[config.mk]
export PLATFORM = asap7
export DESIGN_NAME = alu_4bit_issue_flat
export DESIGN_NICKNAME = d
export VERILOG_FILES = /design/src/rtl/alu_4bit_issue_if.sv /design/src/rtl/alu_4bit_issue.sv /design/src/flat_wrapper.sv
export SDC_FILE = /design/constraint.sdc
export NUM_CORES = 1
export LEC_CHECK = 0
export ABC_CLOCK_PERIOD_IN_PS = 270
export BUFFER_PORTS_ARGS = -buffer_cell BUFx2_ASAP7_75t_R
export CAP_MARGIN = 20
export CORE_ASPECT_RATIO = 0.6
export CORE_MARGIN = 1
export CORE_UTILIZATION = 30
export CORNER = TC
export DETAILED_ROUTE_END_ITERATION = 12
export PLACE_DENSITY_LB_ADDON = 0.08
export RECOVER_POWER = 25
export REMOVE_ABC_BUFFERS = 1
export SLEW_MARGIN = 0
export SYNTH_ARGS = -nofsm -noshare
export SYNTH_HDL_FRONTEND = slang
export SYNTH_SLANG_ARGS = --single-unit
[constraint.sdc]
# times in ps, capacitances in fF
create_clock -name clk -period 270 [get_ports clk]
set_input_delay 13.5 -clock clk [delete_from_list [all_inputs] [get_ports clk]]
set_output_delay 13.5 -clock clk [all_outputs]
set_load 1 [all_outputs]
[src/rtl/alu_4bit_issue_if.sv]
// Command / ALU / response bundle for the 4-bit ALU issue front-end.
// The slave modport is the front-end's view; master is the surrounding
// environment (command producer, combinational ALU, response consumer).
interface alu_4bit_issue_if #(
  parameter int TAG_W = 4
);
  // command side
  logic             cmd_valid;
  logic             cmd_ready;
  logic [3:0]       cmd_a;
  logic [3:0]       cmd_b;
  logic [1:0]       cmd_op;
  logic [TAG_W-1:0] cmd_tag;

  // ALU side
  logic [3:0]       alu_a;
  logic [3:0]       alu_b;
  logic [1:0]       alu_sel;
  logic [3:0]       alu_result;
  logic             alu_zero;

  // response side
  logic             rsp_valid;
  logic             rsp_ready;
  logic [3:0]       rsp_result;
  logic             rsp_zero;
  logic             rsp_err;
  logic [TAG_W-1:0] rsp_tag;

  modport slave (
    input  cmd_valid, cmd_a, cmd_b, cmd_op, cmd_tag,
    output cmd_ready,
    output alu_a, alu_b, alu_sel,
    input  alu_result, alu_zero,
    output rsp_valid, rsp_result, rsp_zero, rsp_err, rsp_tag,
    input  rsp_ready
  );

  modport master (
    output cmd_valid, cmd_a, cmd_b, cmd_op, cmd_tag,
    input  cmd_ready,
    input  alu_a, alu_b, alu_sel,
    output alu_result, alu_zero,
    input  rsp_valid, rsp_result, rsp_zero, rsp_err, rsp_tag,
    output rsp_ready
  );
endinterface

[src/rtl/alu_4bit_issue.sv]
// Issue front-end for a combinational 4-bit ALU: commands are queued in a
// small FIFO, the FIFO head drives the ALU, and the ALU outcome is captured
// into a tagged, back-pressurable response register.
module alu_4bit_issue #(
  parameter int DEPTH = 4,
  parameter int TAG_W = 4
) (
  input  logic                   clk,
  input  logic                   rst_n,
  alu_4bit_issue_if.slave        bus,
  output logic [$clog2(DEPTH):0] fifo_level,
  output logic [7:0]             rsp_count
);

  localparam int PTR_W = $clog2(DEPTH);
  localparam int LVL_W = PTR_W + 1;
  localparam logic [1:0] OP_RSVD = 2'b01;

  // FIFO storage, one field array per command component
  logic [3:0]       r_mem_a   [DEPTH];
  logic [3:0]       r_mem_b   [DEPTH];
  logic [1:0]       r_mem_op  [DEPTH];
  logic [TAG_W-1:0] r_mem_tag [DEPTH];

  logic [PTR_W-1:0] r_wr_ptr;
  logic [PTR_W-1:0] r_rd_ptr;
  logic [LVL_W-1:0] r_level;

  // response register
  logic             r_rsp_valid;
  logic [3:0]       r_rsp_result;
  logic             r_rsp_zero;
  logic             r_rsp_err;
  logic [TAG_W-1:0] r_rsp_tag;
  logic [7:0]       r_rsp_count;

  logic             w_empty;
  logic             w_full;
  logic             w_push;
  logic             w_fire;
  logic             w_handoff;
  logic [3:0]       w_head_a;
  logic [3:0]       w_head_b;
  logic [1:0]       w_head_op;
  logic [TAG_W-1:0] w_head_tag;
  logic             w_head_rsvd;

  assign w_empty   = (r_level == '0);
  assign w_full    = (r_level == LVL_W'(DEPTH));
  // Ready is a pure function of occupancy: a same-cycle pop never frees a
  // slot for the producer, which keeps cmd_ready off the response path.
  assign bus.cmd_ready = rst_n & ~w_full;
  assign w_push    = bus.cmd_valid & bus.cmd_ready;
  assign w_handoff = r_rsp_valid & bus.rsp_ready;
  assign w_fire    = ~w_empty & (~r_rsp_valid | bus.rsp_ready);

  assign w_head_a    = r_mem_a[r_rd_ptr];
  assign w_head_b    = r_mem_b[r_rd_ptr];
  assign w_head_op   = r_mem_op[r_rd_ptr];
  assign w_head_tag  = r_mem_tag[r_rd_ptr];
  assign w_head_rsvd = (w_head_op == OP_RSVD);

  // Present the FIFO head to the ALU; idle/reserved cases show a harmless add
  always_comb begin
    bus.alu_a   = 4'h0;
    bus.alu_b   = 4'h0;
    bus.alu_sel = 2'b00;
    if (!w_empty) begin
      bus.alu_a   = w_head_a;
      bus.alu_b   = w_head_b;
      bus.alu_sel = w_head_rsvd ? 2'b00 : w_head_op;
    end
  end

  // Write accepted commands into the FIFO (data needs no reset)
  always_ff @(posedge clk) begin
    if (w_push) begin
      r_mem_a[r_wr_ptr]   <= bus.cmd_a;
      r_mem_b[r_wr_ptr]   <= bus.cmd_b;
      r_mem_op[r_wr_ptr]  <= bus.cmd_op;
      r_mem_tag[r_wr_ptr] <= bus.cmd_tag;
    end
  end

  // FIFO pointers and occupancy; pointers wrap naturally as DEPTH is 2^n
  always_ff @(posedge clk) begin
    if (!rst_n) begin
      r_wr_ptr <= '0;
      r_rd_ptr <= '0;
      r_level  <= '0;
    end else begin
      if (w_push) r_wr_ptr <= r_wr_ptr + PTR_W'(1);
      if (w_fire) r_rd_ptr <= r_rd_ptr + PTR_W'(1);
      case ({w_push, w_fire})
        2'b10:   r_level <= r_level + LVL_W'(1);
        2'b01:   r_level <= r_level - LVL_W'(1);
        default: r_level <= r_level;
      endcase
    end
  end

  // Capture the ALU outcome for the head when the response slot is free
  always_ff @(posedge clk) begin
    if (!rst_n) begin
      r_rsp_valid  <= 1'b0;
      r_rsp_result <= 4'h0;
      r_rsp_zero   <= 1'b0;
      r_rsp_err    <= 1'b0;
      r_rsp_tag    <= '0;
    end else if (w_fire) begin
      r_rsp_valid  <= 1'b1;
      r_rsp_tag    <= w_head_tag;
      r_rsp_err    <= w_head_rsvd;
      r_rsp_result <= w_head_rsvd ? 4'h0 : bus.alu_result;
      r_rsp_zero   <= w_head_rsvd ? 1'b0 : bus.alu_zero;
    end else if (w_handoff) begin
      r_rsp_valid  <= 1'b0;
    end
  end

  // Count completed handoffs, wrapping at 8 bits
  always_ff @(posedge clk) begin
    if (!rst_n) begin
      r_rsp_count <= 8'h00;
    end else if (w_handoff) begin
      r_rsp_count <= r_rsp_count + 8'h01;
    end
  end

  assign bus.rsp_valid  = r_rsp_valid;
  assign bus.rsp_result = r_rsp_result;
  assign bus.rsp_zero   = r_rsp_zero;
  assign bus.rsp_err    = r_rsp_err;
  assign bus.rsp_tag    = r_rsp_tag;
  assign fifo_level     = r_level;
  assign rsp_count      = r_rsp_count;

endmodule

[src/flat_wrapper.sv]
// flat-port wrapper written by rule: the top's interface ports become plain ports
module alu_4bit_issue_flat 
#(
  parameter int DEPTH = 4,
  parameter int TAG_W = 4
)
  (clk, rst_n, fifo_level, rsp_count, bus_cmd_valid, bus_cmd_a, bus_cmd_b, bus_cmd_op, bus_cmd_tag, bus_cmd_ready, bus_alu_a, bus_alu_b, bus_alu_sel, bus_alu_result, bus_alu_zero, bus_rsp_valid, bus_rsp_result, bus_rsp_zero, bus_rsp_err, bus_rsp_tag, bus_rsp_ready);
  alu_4bit_issue_if #(.TAG_W(TAG_W)) bus_i ();
  input  logic clk;
  input  logic rst_n;
  output logic [$clog2(DEPTH):0] fifo_level;
  output logic [7:0] rsp_count;
  input wire logic [$bits(bus_i.cmd_valid)-1:0] bus_cmd_valid;
  input wire logic [$bits(bus_i.cmd_a)-1:0] bus_cmd_a;
  input wire logic [$bits(bus_i.cmd_b)-1:0] bus_cmd_b;
  input wire logic [$bits(bus_i.cmd_op)-1:0] bus_cmd_op;
  input wire logic [$bits(bus_i.cmd_tag)-1:0] bus_cmd_tag;
  output wire logic [$bits(bus_i.cmd_ready)-1:0] bus_cmd_ready;
  output wire logic [$bits(bus_i.alu_a)-1:0] bus_alu_a;
  output wire logic [$bits(bus_i.alu_b)-1:0] bus_alu_b;
  output wire logic [$bits(bus_i.alu_sel)-1:0] bus_alu_sel;
  input wire logic [$bits(bus_i.alu_result)-1:0] bus_alu_result;
  input wire logic [$bits(bus_i.alu_zero)-1:0] bus_alu_zero;
  output wire logic [$bits(bus_i.rsp_valid)-1:0] bus_rsp_valid;
  output wire logic [$bits(bus_i.rsp_result)-1:0] bus_rsp_result;
  output wire logic [$bits(bus_i.rsp_zero)-1:0] bus_rsp_zero;
  output wire logic [$bits(bus_i.rsp_err)-1:0] bus_rsp_err;
  output wire logic [$bits(bus_i.rsp_tag)-1:0] bus_rsp_tag;
  input wire logic [$bits(bus_i.rsp_ready)-1:0] bus_rsp_ready;
  assign bus_i.cmd_valid = bus_cmd_valid;
  assign bus_i.cmd_a = bus_cmd_a;
  assign bus_i.cmd_b = bus_cmd_b;
  assign bus_i.cmd_op = bus_cmd_op;
  assign bus_i.cmd_tag = bus_cmd_tag;
  assign bus_cmd_ready = bus_i.cmd_ready;
  assign bus_alu_a = bus_i.alu_a;
  assign bus_alu_b = bus_i.alu_b;
  assign bus_alu_sel = bus_i.alu_sel;
  assign bus_i.alu_result = bus_alu_result;
  assign bus_i.alu_zero = bus_alu_zero;
  assign bus_rsp_valid = bus_i.rsp_valid;
  assign bus_rsp_result = bus_i.rsp_result;
  assign bus_rsp_zero = bus_i.rsp_zero;
  assign bus_rsp_err = bus_i.rsp_err;
  assign bus_rsp_tag = bus_i.rsp_tag;
  assign bus_i.rsp_ready = bus_rsp_ready;
  alu_4bit_issue #(.DEPTH(DEPTH), .TAG_W(TAG_W)) u_core (.clk(clk), .rst_n(rst_n), .bus(bus_i), .fifo_level(fifo_level), .rsp_count(rsp_count));
endmodule
Word-level counts from Yosys, hierarchy flattened
Memories as Yosys holds them, arrays and structs flattened. A register that Yosys moved wholly into a read port is not among the register bits.
Cells that the tools add are included.

storage, ports and cells
  register bits after elaboration = 22
  bits in writable memories = 56
  output and inout port bits = 33
  logic and storage cells = 50
  memories = 4

operators by class
  $add $sub $neg = 5
  equality and inequality tests = 4
  multiplexer cells = 17
  bitwise gates (word level) = 8
  reduce and logical (&&, ||, !) cells = 4

memory list
  name              words  bits a word  read ports  clocked after Yosys merged registers in  wr ports  line                  text
  u_core.r_mem_a    4      4            1           1                                        1         alu_4bit_issue.sv:20  logic [3:0] r_mem_a [DEPTH];
  u_core.r_mem_b    4      4            1           1                                        1         alu_4bit_issue.sv:21  logic [3:0] r_mem_b [DEPTH];
  u_core.r_mem_tag  4      4            1           1                                        1         alu_4bit_issue.sv:23  logic [TAG_W-1:0] r_mem_tag [DEPTH];
  u_core.r_mem_op   4      2            1           1                                        1         alu_4bit_issue.sv:22  logic [1:0] r_mem_op [DEPTH];

operators by type and width
  cell                                                 count
  two-way mux 2 bit                                    8
  two-way mux 4 bit                                    3
  adder 8 x 1 -> 8 bit, second input constant          1
  case mux 3 bit (2 select lines)                      1
  two-way mux 1 bit                                    5
  adder 2 x 1 -> 2 bit, second input constant          2
  bitwise AND 1 bit                                    4
  equality test 2 x 1 -> 1 bit, second input constant  2
  nonzero test 2 bit                                   2
  adder 3 x 1 -> 3 bit, second input constant          1
  equality test 3 bit, second input constant           1
  logical NOT 3 bit                                    1
  inverter 1 bit                                       3
  subtractor 3 x 1 -> 3 bit, second input constant     1
  equality test 2 bit, second input constant           1
  logical NOT 1 bit                                    1
  OR 1 bit                                             1

Longest topological paths before layout
Gate-level depths: netlist of run 1.

  depth in word-level cells = 6
  depth in mapped cells = 7
  mapped depth without buffers = 4

Least setup slack after synthesis of run 1
No wires, ideal clock.

  path kind = register to register
  start = reg u_core.r_level[1], in the netlist u_core.fifo_level[1]
  end = mem u_core.r_mem_b[1][3]
  library setup time = 17.2 ps
  arrival time = 214.0 ps
  data required time = 252.8 ps
  setup slack = 38.7 ps
  stages on the path, launching flop included = 7
  buffers on the path = 2
  period minus slack after synthesis = 231.3 ps
  cells stage by stage = DFFHQNx1 -> NAND2x2 -> OA211x2 -> BUFx6f -> BUFx12f -> AND3x1 -> AO21x2

on the way
  cells in the longest elaborated chain, start to end = 6

ends and longest elaborated chain
  item                                     line                  text
  start, declared                          alu_4bit_issue.sv:27  logic [LVL_W-1:0] r_level;
  start signal, assigned                   alu_4bit_issue.sv:95  2'b10: r_level <= r_level + LVL_W'(1);
  start signal, assigned                   alu_4bit_issue.sv:96  2'b01: r_level <= r_level - LVL_W'(1);
  start signal, assigned                   alu_4bit_issue.sv:97  default: r_level <= r_level;
  equality test 3 bit                      alu_4bit_issue.sv:49  assign w_full = (r_level == LVL_W'(DEPTH));
  inverter 1 bit                           alu_4bit_issue.sv:52  assign bus.cmd_ready = rst_n & ~w_full;
  bitwise AND 1 bit                        alu_4bit_issue.sv:52
  bitwise AND 1 bit                        alu_4bit_issue.sv:53  assign w_push = bus.cmd_valid & bus.cmd_ready;
  two-way mux 1 bit                        alu_4bit_issue.sv:77  if (w_push) begin
  two-way mux 1 bit (not written as such)  alu_4bit_issue.sv:79  r_mem_b[r_wr_ptr] <= bus.cmd_b;
  end, declared                            alu_4bit_issue.sv:21

Every way passes these cells.

==> flow_summary.yaml, run 1 <==
critical_path:
  r2r-end: "u_core.r_mem_op[3][0]"
  crit_path_end_kind: "output port"
  rr_worst_depth: 4
  start_kind: "register"
  path_max_fanout: 7
  timing.rr.start: "u_core.fifo_level[0]"
  cp.arrival_ps: 275
  rrSetupSlack_ps: 22
  criticalPathCategory: "reg2out"
  crit_end: "bus_alu_sel[0]"
  critPathRequiredTime_ps: 257
cts:
  path_clk_slew_ps: 27
  clock-root-buffer: "BUFx4"
  numCtsBuffers: 9
  htreeDepth: 3
  clkSinkCount: 84
  clk_latency_ps: 66
  ctsLongestPathBuffers: 2
  cts_tree: "done"
timing:
  hold_slack_ps: 4.05
  setup_viol: 10
  worst_pin_slew_ps: 86.7
  tns_ps: -131
  timing.final.crit_period_ps: 288
  fin_crit_sh_pct: 107
  drv_slew: 0
  grt_setup_unrepaired: "true"
  fmax_ghz: 3.47
  slew_headroom_pct: 72.9
  setup_slack_ps: -18.5
  final_hold_viol_count: 0
  skew_ps: 4.15
routing:
  routed-via-count: 4322
  routedWlPerCell_um: 1.97
  antenna_left: 0
  drt_first_pass_iters: 4
  drc_errors: 0
  via_per_inst: 6.54
  routed_wl_um: 1300
  drt_iter0_markers: 87
power_and_ir_drop:
  p_leak_uw: 0.0658
  p_per_area_nw_per_um2: 13800
  peakVddDrop_mv: 3.57
logic_synthesis:
  ys_top_cells_by_area: "DFFHQNx1 43%, AND3x1 11%, OA211x2 6.5%"
  netlist.area_leader.share_pct: 42.6
  avgSynthCellArea_um2: 0.122
  synthDistinctLibCells: 29
  yosysWarnings: 1
  syn_inst: 470
  yosysTopAreaCell: "DFFHQNx1"
  ys_seq_elements: 84
  yosysSeqAreaShare_pct: 42.6
  syn-cell-area_um2: 57.5
cells_and_area:
  final_common_cell: "BUFx2"
  regArea_um2: 24.5
  fin_area_um2: 68.9
  final_core_util_pct: 36.7
  nets: 601
  antennaDiodeCount: 0
  drive_gt1_share_pct: 40.7
  n_fill_cell: 966
  areaGrowthSynthToFinish_pct: 19.8
  layout_common_cells: "104 x BUFx2, 85 x INVx1, 83 x DFFHQNx1"
  multi_input_area_um2: 26.2
floorplan:
  fp-row-count: 39
  start_util_pct: 30.6
  dieArea_um2: 253
  pin_count: 56
  die_y_um: 12.7
  die_w_um: 19.9
  fp.coreArea_um2: 188
global_routing:
  grt_use_total_pct: 6.43
  grt_pass1_vias: 3985
  overflow: 0
  grt_max_degree: 36
  grt_first_pass_wirelength_um: 2020
placement:
  dp_hpwl_um: 893
  place_congestion: 0.534
  numPortBuffers: 55
  placed_area_um2: 62.8
outcome:
  status: "complete, but fails checks"
  violations: "setup timing"
job:
  maxCapViolCount: 0
worst_hold_path:
  holdCritPathClass: "in2reg"
[per-stage QoR]
step           setup slack [ps]  power, uW  cells
6_report                  -18.5        951    661
5_1_grt                   -30.1        985    661
4_1_cts                   -24.7        957    657
3_5_place_dp               23.4        685    592
3_3_place_gp               26.5        685    592
2_1_floorplan              -131        638    437
[worst min-delay path by stage]
stage / start / end / cells past startpoint
6_report: bus_cmd_b[0] / u_core.r_mem_b[1][0] / 4
2_1_floorplan: rst_n / u_core.rsp_count[5] / 2
4_1_cts: bus_cmd_tag[1] / u_core.r_mem_tag[1][1] / 4
3_5_place_dp: bus_alu_result[0] / u_core.bus.rsp_result[0] / 3
5_1_grt: bus_cmd_b[0] / u_core.r_mem_b[1][0] / 4
3_3_place_gp: bus_alu_result[1] / u_core.bus.rsp_result[1] / 3
[what timing repair did]
item | 4_1_cts | 5_1_grt
gates resized for setup | 4 | 0
hold buffers | 45 | 3
setup endpoints to repair | 10 | 10
setup buffers | 4 | 1
hold endpoints to repair | 62 | 5
pin swaps | 2 | 0
[cells by family (layout without fill, tap and decap cells)]
kind of cell	Yosys count	count (layout)	share of synthesized area, %
XOR/XNOR	4	4	1.12
AO/OA/AOI/OAI	124	124	22.8
flip-flops	84	84	42.6
AND/OR/NAND/NOR	139	139	21.6
buffers and inverters	119	232	11.8
[state kept, by name (all words and copies together), names as in the netlist, named ones only]
name,cells
u_core.bus.rsp_err,1
u_core.r_mem_b,16
u_core.bus.rsp_result,4
u_core.r_mem_tag,16
u_core.r_wr_ptr,2
u_core.r_mem_op,8
u_core.r_rd_ptr,2
u_core.fifo_level,3
u_core.bus.rsp_tag,4
u_core.bus.rsp_valid,1
u_core.bus.rsp_zero,1
u_core.r_mem_a,16
u_core.rsp_count,8
[power by group]
part	switching, uW	total, uW	internal [uW]
sequential	28.7	478	450
clock	129	270	141
combinational	88.9	203	114
[cells in the mapped netlist (all sizes together)]
master,n
AND2,9
AND3,72
AND5,2
AO21,61
AO211,3
AO32,5
AOI21,2
BUF,33
DFFHQN,84
INV,86
NAND2,35
NOR2,3
OA21,16
OA211,32
OAI21,4
OAI22,1
OR2,3
OR3,13
OR4,1
OR5,1
XNOR2,3
XOR2,1
[area by class of cell]
| type | count | area share [%] |
|---|---|---|
| clock inverter | 1 | 0.106 |
| sequential | 84 | 35.6 |
| tap | 78 | 3.30 |
| multi-input combinational | 267 | 38.0 |
| clock buffer | 15 | 2.94 |
| inverter | 86 | 5.48 |
| timing repair buffer | 130 | 14.6 |
[metal layers]
metal,up-vias,global-route usage (%),wire length [um]
M1,1776,-,-
M2,2311,17.1,639
M3,190,10.5,530
M4,45,2.45,97
M5,0,1.83,35
M6,0,0,0
M7,-,0,0
[worst max-delay path: stages (launching register included)]
cell and delay (ps):
DFFHQNx2 74, BUFx3 25, NAND2x1 7, OA211x2 38, OA21x2 26, AND2x2 20, BUFx3 17
(Power assumes the default switching activity.)
==> run 2: changes to the inputs <==
--- a/config.mk
+++ b/config.mk
@@ -5,14 +5,14 @@
 export SDC_FILE = /design/constraint.sdc
 export NUM_CORES = 1
 export LEC_CHECK = 0
+export ABC_AREA = 1
 export ABC_CLOCK_PERIOD_IN_PS = 270
-export BUFFER_PORTS_ARGS = -buffer_cell BUFx2_ASAP7_75t_R
 export CAP_MARGIN = 20
 export CORE_ASPECT_RATIO = 0.6
-export CORE_MARGIN = 1
 export CORE_UTILIZATION = 30
 export CORNER = TC
 export DETAILED_ROUTE_END_ITERATION = 12
+export DONT_BUFFER_PORTS = 1
 export PLACE_DENSITY_LB_ADDON = 0.08
 export RECOVER_POWER = 25
 export REMOVE_ABC_BUFFERS = 1
==> run 2 against run 1 <==
Effect of this change: the flow now finishes without violations; synthesized cell count decreased by 10%; cell count shrank 10%; non-clock buffer count decreased by 27; first-iteration DRC count decreased by 16%; via count shrank 13%; largest cell class unchanged; critical endpoint is now bus_alu_a[0]; utilization down 0.25 points; worst setup slack improved by 27 ps; sequential share of layout area grew 2.0 points.
==> flow_summary.yaml, run 2 <==
cells_and_area:
  antennaDiodeCount: 0
  drive_gt1_share_pct: 30.3
  final_common_cell: "AO21x1"
  largest_registers: "u_core.r_mem_a x16, u_core.r_mem_b x16, u_core.r_mem_tag x16"
  nets: 538
  areaGrowthSynthToFinish_pct: 18.8
  final_core_util_pct: 36.5
  layout_common_cells: "116 x AO21x1, 84 x DFFHQNx1, 78 x NOR2x1"
critical_path:
  worst-path-buf-inv: 2
  crit_family: "compound AO/OA/AOI/OAI gates"
  path_cells: "INVx2 > BUFx6f > AO21x1 > AO21x1 > AOI21x1"
  path_common_cell: "AO21x1"
  criticalPathCategory: "reg2out"
  timing.rr.start: "u_core.fifo_level[0]"
  path_max_fanout: 15
  crit_path_end_kind: "output port"
  critPathRequiredTime_ps: 257
  start_kind: "register"
  max_stage_delay_ps: 64
  slowest_stage: "DFFHQNx1"
  cp.arrival_ps: 248
logic_synthesis:
  yosysWarnings: 1
  synthDistinctLibCells: 25
  syn-cell-area_um2: 54.9
  syn_inst: 423
  ys_seq_elements: 84
  ys.flop_type: "DFFHQNx1"
  synth_top_cells_by_count: "116 x AO21x1, 84 x DFFHQNx1, 79 x NOR2x1"
  yosysSeqAreaShare_pct: 44.6
  synth.most_common_cell: "AO21x1"
  synthArstFlopShare_pct: 0
  avgSynthCellArea_um2: 0.130
  netlist.area_leader.share_pct: 44.6
  ys_top_cells_by_area: "DFFHQNx1 45%, AO21x1 18%, NOR2x1 13%"
  yosysTopAreaCell: "DFFHQNx1"
routing:
  highest_layer: "M5"
  routed-via-count: 3775
  routedWlPerCell_um: 1.94
  routedLengthm2_um: 593
  routed-wl-m4_um: 78
  drt_iter0_markers: 73
  antenna_left: 0
  m3_length_um: 445
  via_per_inst: 6.34
  drt_first_pass_iters: 3
  routed_wl_um: 1150
  drc_errors: 0
cts:
  htreeDepth: 3
  ctsLongestPathBuffers: 2
  numCtsBuffers: 9
  cts_tree: "done"
  clock-root-buffer: "BUFx4"
  clkSinkCount: 84
  clk_latency_ps: 66
  path_clk_slew_ps: 26
floorplan:
  pin_count: 56
  fp-row-count: 38
  die_y_um: 12.5
  start_util_pct: 30.7
  die_w_um: 19.5
  dieArea_um2: 243
  fp.coreArea_um2: 179
placement:
  dp_hpwl_um: 797
  place_congestion: 0.510
  numPortBuffers: 0
  dp_worst_setup_slack_ps: 13.3
timing:
  setup_viol: 0
  worst_pin_slew_ps: 108
  fmax_ghz: 3.83
  timing.final.crit_period_ps: 261
  hold_slack_ps: 5.44
  slew_headroom_pct: 66.3
  setup_slack_ps: 8.92
  fin_crit_sh_pct: 96.7
  grt_setup_unrepaired: "true"
  skew_ps: 4.22
  drv_slew: 0
  final_hold_viol_count: 0
global_routing:
  grt_pass1_vias: 3501
  overflow: 0
  grt_max_degree: 23
  grt_first_pass_wirelength_um: 1780
  grt_use_total_pct: 5.91
worst_hold_path:
  holdCritPathClass: "in2reg"
  hp-start: "bus_cmd_a[2]"
power_and_ir_drop:
  p_per_area_nw_per_um2: 26500
  p_leak_uw: 0.0552
  peakVddDrop_mv: 4.45
outcome:
  status: "completed"
job:
  maxCapViolCount: 0
run 2: power by group:
| group | switching (uW) | internal, uW | total (uW) |
|---|---|---|---|
| Clock | 127 | 91.2 | 218 |
| Combinational | 383 | 415 | 798 |
| Sequential | 98.8 | 614 | 713 |
| Total | 609 | 1120 | 1730 |
run 2: kinds of logic after synthesis:
group                     Yosys count  synth area share (%)
buffers and inverters              59                  7.09
DFF                                84                  44.6
xor gates and xnor gates            2                 0.584
and+or+nand+nor                   123                  20.9
AOI/OAI and AO/OA                 155                  26.8
run 2: through the flow:
stage / area [um^2] / total power [uW] / TNS, ps / cells
floorplan: 52.7 / 1310 / -2217 / 401
global placement: 57.2 / 1450 / 0 / 500
detailed placement: 57.2 / 1450 / 0 / 500
CTS: 64.4 / 1730 / 0 / 588
global route: 65.3 / 1800 / -11.1 / 595
finish: 65.3 / 1730 / 0 / 595
run 2: path summary, 6_finish.rpt:
path,endpoint,slack (ps),cells past startpoint
min,u_core.r_mem_a[2][2],5,4
min reg2reg,u_core.bus.rsp_err,59,1
max reg2reg,u_core.r_mem_b[1][3],11,9
max,bus_alu_a[0],9,5
run 2: metal layers:
| metal | vias up | global-route usage, % |
|---|---|---|
| M1 | 1568 | - |
| M2 | 2004 | 15.1 |
| M3 | 158 | 9.73 |
| M4 | 45 | 2.53 |
| M5 | 0 | 1.74 |
| M6 | 0 | 0 |
| M7 | - | 0 |
run 2: layout make-up:
class	instances	area, um^2
well taps	76	2.22
flip-flops and latches	84	24.5
clock inverters	3	0.248
clock buffers	12	1.31
inverters	37	1.71
fillers	892	114
multi-input cells	280	26.6
repair buffers	103	8.68
run 2: tightest hold or removal path: cells and delay by family:
family / cells / cell delay, ps
compound gates: 1 / 21
buf+inv: 3 / 52
run 2: timing repair:
item | 4_1_cts | 5_1_grt
hold buffers | 70 | 2
hold endpoints to repair | 77 | 2
pin swaps | 1 | 6
resized for setup | 5 | 8
gates cloned | 0 | 1
setup buffers | 3 | 5
setup endpoints to repair | 10 | 19
==> run 3: changes to the inputs <==
--- a/config.mk
+++ b/config.mk
@@ -9,8 +9,9 @@
 export ABC_CLOCK_PERIOD_IN_PS = 270
 export CAP_MARGIN = 20
 export CORE_ASPECT_RATIO = 0.6
-export CORE_UTILIZATION = 30
+export CORE_UTILIZATION = 31
 export CORNER = TC
+export CTS_BUF_LIST = BUFx4_ASAP7_75t_R BUFx8_ASAP7_75t_R BUFx16f_ASAP7_75t_R
 export DETAILED_ROUTE_END_ITERATION = 12
 export DONT_BUFFER_PORTS = 1
 export PLACE_DENSITY_LB_ADDON = 0.08
==> run 3 against run 2 <==
Effect of this change: cell count is 1.5% lower; clock power is 19% higher; power is 1.4% higher; non-clock buffer count is 8 lower; combinational power is 2% lower; routed wire length is 1.7% lower; flip-flop and latch count stayed put; first-iteration DRC count is 8.2% higher; largest cell class unchanged; global-route usage is 0.27 points higher; clock skew hardly changed; clock-buffer cell count is 2 higher; register-to-register slack better by 6 ps; highest routed layer unchanged.
==> flow_summary.yaml, run 3 (synthesis results as in run 2) <==
outcome:
  status: "completed"
critical_path:
  rr_worst_depth: 8
  critPathRequiredTime_ps: 257
  path_max_fanout: 3
  crit_end: "bus_alu_sel[0]"
  cp.arrival_ps: 242
  rrSetupSlack_ps: 17
  crit_path_end_kind: "output port"
  start_kind: "register"
  r2r-end: "u_core.bus.rsp_zero"
  criticalPathCategory: "reg2out"
cells_and_area:
  drive_gt1_share_pct: 29.1
  n_fill_cell: 878
  final_common_cell: "AO21x1"
  layout.cells.non_filler: 586
  multi_input_area_um2: 26.6
  nets: 530
  areaGrowthSynthToFinish_pct: 17.8
  layout_common_cells: "116 x AO21x1, 84 x DFFHQNx1, 79 x NOR2x1"
  largest_registers: "u_core.r_mem_a x16, u_core.r_mem_b x16, u_core.r_mem_tag x16"
  fin_area_um2: 64.7
  antennaDiodeCount: 0
  regArea_um2: 24.5
routing:
  drc_errors: 0
  drt_first_pass_iters: 3
  antenna_left: 0
  via_per_inst: 6.36
  routedWlPerCell_um: 1.93
  drt_iter0_markers: 79
  routed-via-count: 3728
  routed_wl_um: 1130
global_routing:
  grt_use_total_pct: 6.18
  grt_pass1_vias: 3589
  overflow: 0
  grt_first_pass_wirelength_um: 1800
  grt_max_degree: 29
timing:
  final_hold_viol_count: 0
  grt_setup_unrepaired: "true"
  fmax_ghz: 3.91
  fin_crit_sh_pct: 94.8
  tns_ps: 0
  drv_slew: 0
  setup_viol: 0
  timing.final.crit_period_ps: 256
  worst_pin_slew_ps: 109
  slew_headroom_pct: 66.1
  skew_ps: 4.19
placement:
  dp_cells: 495
  dp_hpwl_um: 796
  placed_area_um2: 57.0
  numPortBuffers: 0
  place_congestion: 0.532
cts:
  numCtsBuffers: 9
  cts_tree: "done"
  htreeDepth: 3
  ctsLongestPathBuffers: 2
  clock-root-buffer: "BUFx4"
  clk_latency_ps: 66
  clkSinkCount: 84
  path_clk_slew_ps: 27
power_and_ir_drop:
  p_leak_uw: 0.0542
  peakVddDrop_mv: 5.02
  p_per_area_nw_per_um2: 27100
floorplan:
  pin_count: 56
  dieArea_um2: 236
  fp-row-count: 37
  die_w_um: 19.2
  die_y_um: 12.3
  fp.coreArea_um2: 171
  start_util_pct: 32.1
worst_hold_path:
  holdCritPathClass: "in2reg"
job:
  maxCapViolCount: 0
## run 3: cell count changes in the layout (fill, tap and decap cells not counted), moves of 2 or more
cell | previous run | this run
BUFx10 | 2 | 0
BUFx16f | 0 | 2
BUFx3 | 19 | 12
BUFx4 | 10 | 12
## run 3: power breakdown
group | internal, uW | switching, uW | total (uW)
combinational | 401 | 381 | 782
clock | 132 | 129 | 260
sequential | 614 | 96.6 | 711
total | 1150 | 606 | 1750
## run 3: routing by layer
layer | routed length, um | global-route usage (%) | vias up
M6 | 0 | 0 | 0
M2 | 581 | 16.1 | 1983
M5 | 34 | 1.64 | 0
M4 | 81 | 2.79 | 40
M3 | 436 | 10.1 | 152
M1 | - | - | 1553
M7 | 0 | 0 | -
## run 3: worst min path at each step
stage               depth (start not counted)          start  slack [ps]                    end
global route                                4  bus_cmd_op[0]           2  u_core.r_mem_op[2][0]
detailed placement                          1          rst_n          21   u_core.bus.rsp_valid
finish                                      4   bus_cmd_b[0]           5   u_core.r_mem_b[1][0]
floorplan                                   2          rst_n          14    u_core.rsp_count[5]
CTS                                         4   bus_cmd_b[3]           2   u_core.r_mem_b[3][3]
global placement                            2          rst_n          22    u_core.rsp_count[5]
## run 3: cell type report
type / instances / share of cell area (%)
Multi-Input combinational cell: 280 / 41.0
Tap cell: 74 / 3.33
Timing Repair Buffer: 95 / 12.1
Inverter: 37 / 2.64
Clock buffer: 14 / 2.88
Clock inverter: 2 / 0.203
Sequential cell: 84 / 37.8
## run 3: critical path, stage by stage (launching register included)
cell and delay (ps):
DFFHQNx1 64, INVx2 18, BUFx3 22, NOR2x1 11
OAI22x1 22, NOR2x1 17, AND2x2 23
## run 3: repair_timing
| item | 4_1_cts | 5_1_grt |
|---|---|---|
| pin swaps | 1 | 0 |
| setup endpoints to repair | 10 | 8 |
| hold endpoints to repair | 77 | 4 |
| resized for setup | 5 | 1 |
| setup buffers | 5 | 1 |
| hold buffers | 67 | 2 |
## run 3: metrics by stage
| stage | power, uW | utilization, % | hold slack [ps] | worst slack [ps] |
|---|---|---|---|---|
| 2_1_floorplan | 1310 | - | 14.4 | -61.3 |
| 3_3_place_gp | 1450 | 33.4 | 21.7 | 13.1 |
| 3_5_place_dp | 1450 | 33.4 | 20.8 | 11.7 |
| 4_1_cts | 1770 | 37.7 | 2.07 | 3.47 |
| 5_1_grt | 1830 | 37.9 | 1.76 | -1.41 |
| 6_report | 1750 | 37.9 | 5.06 | 14.1 |
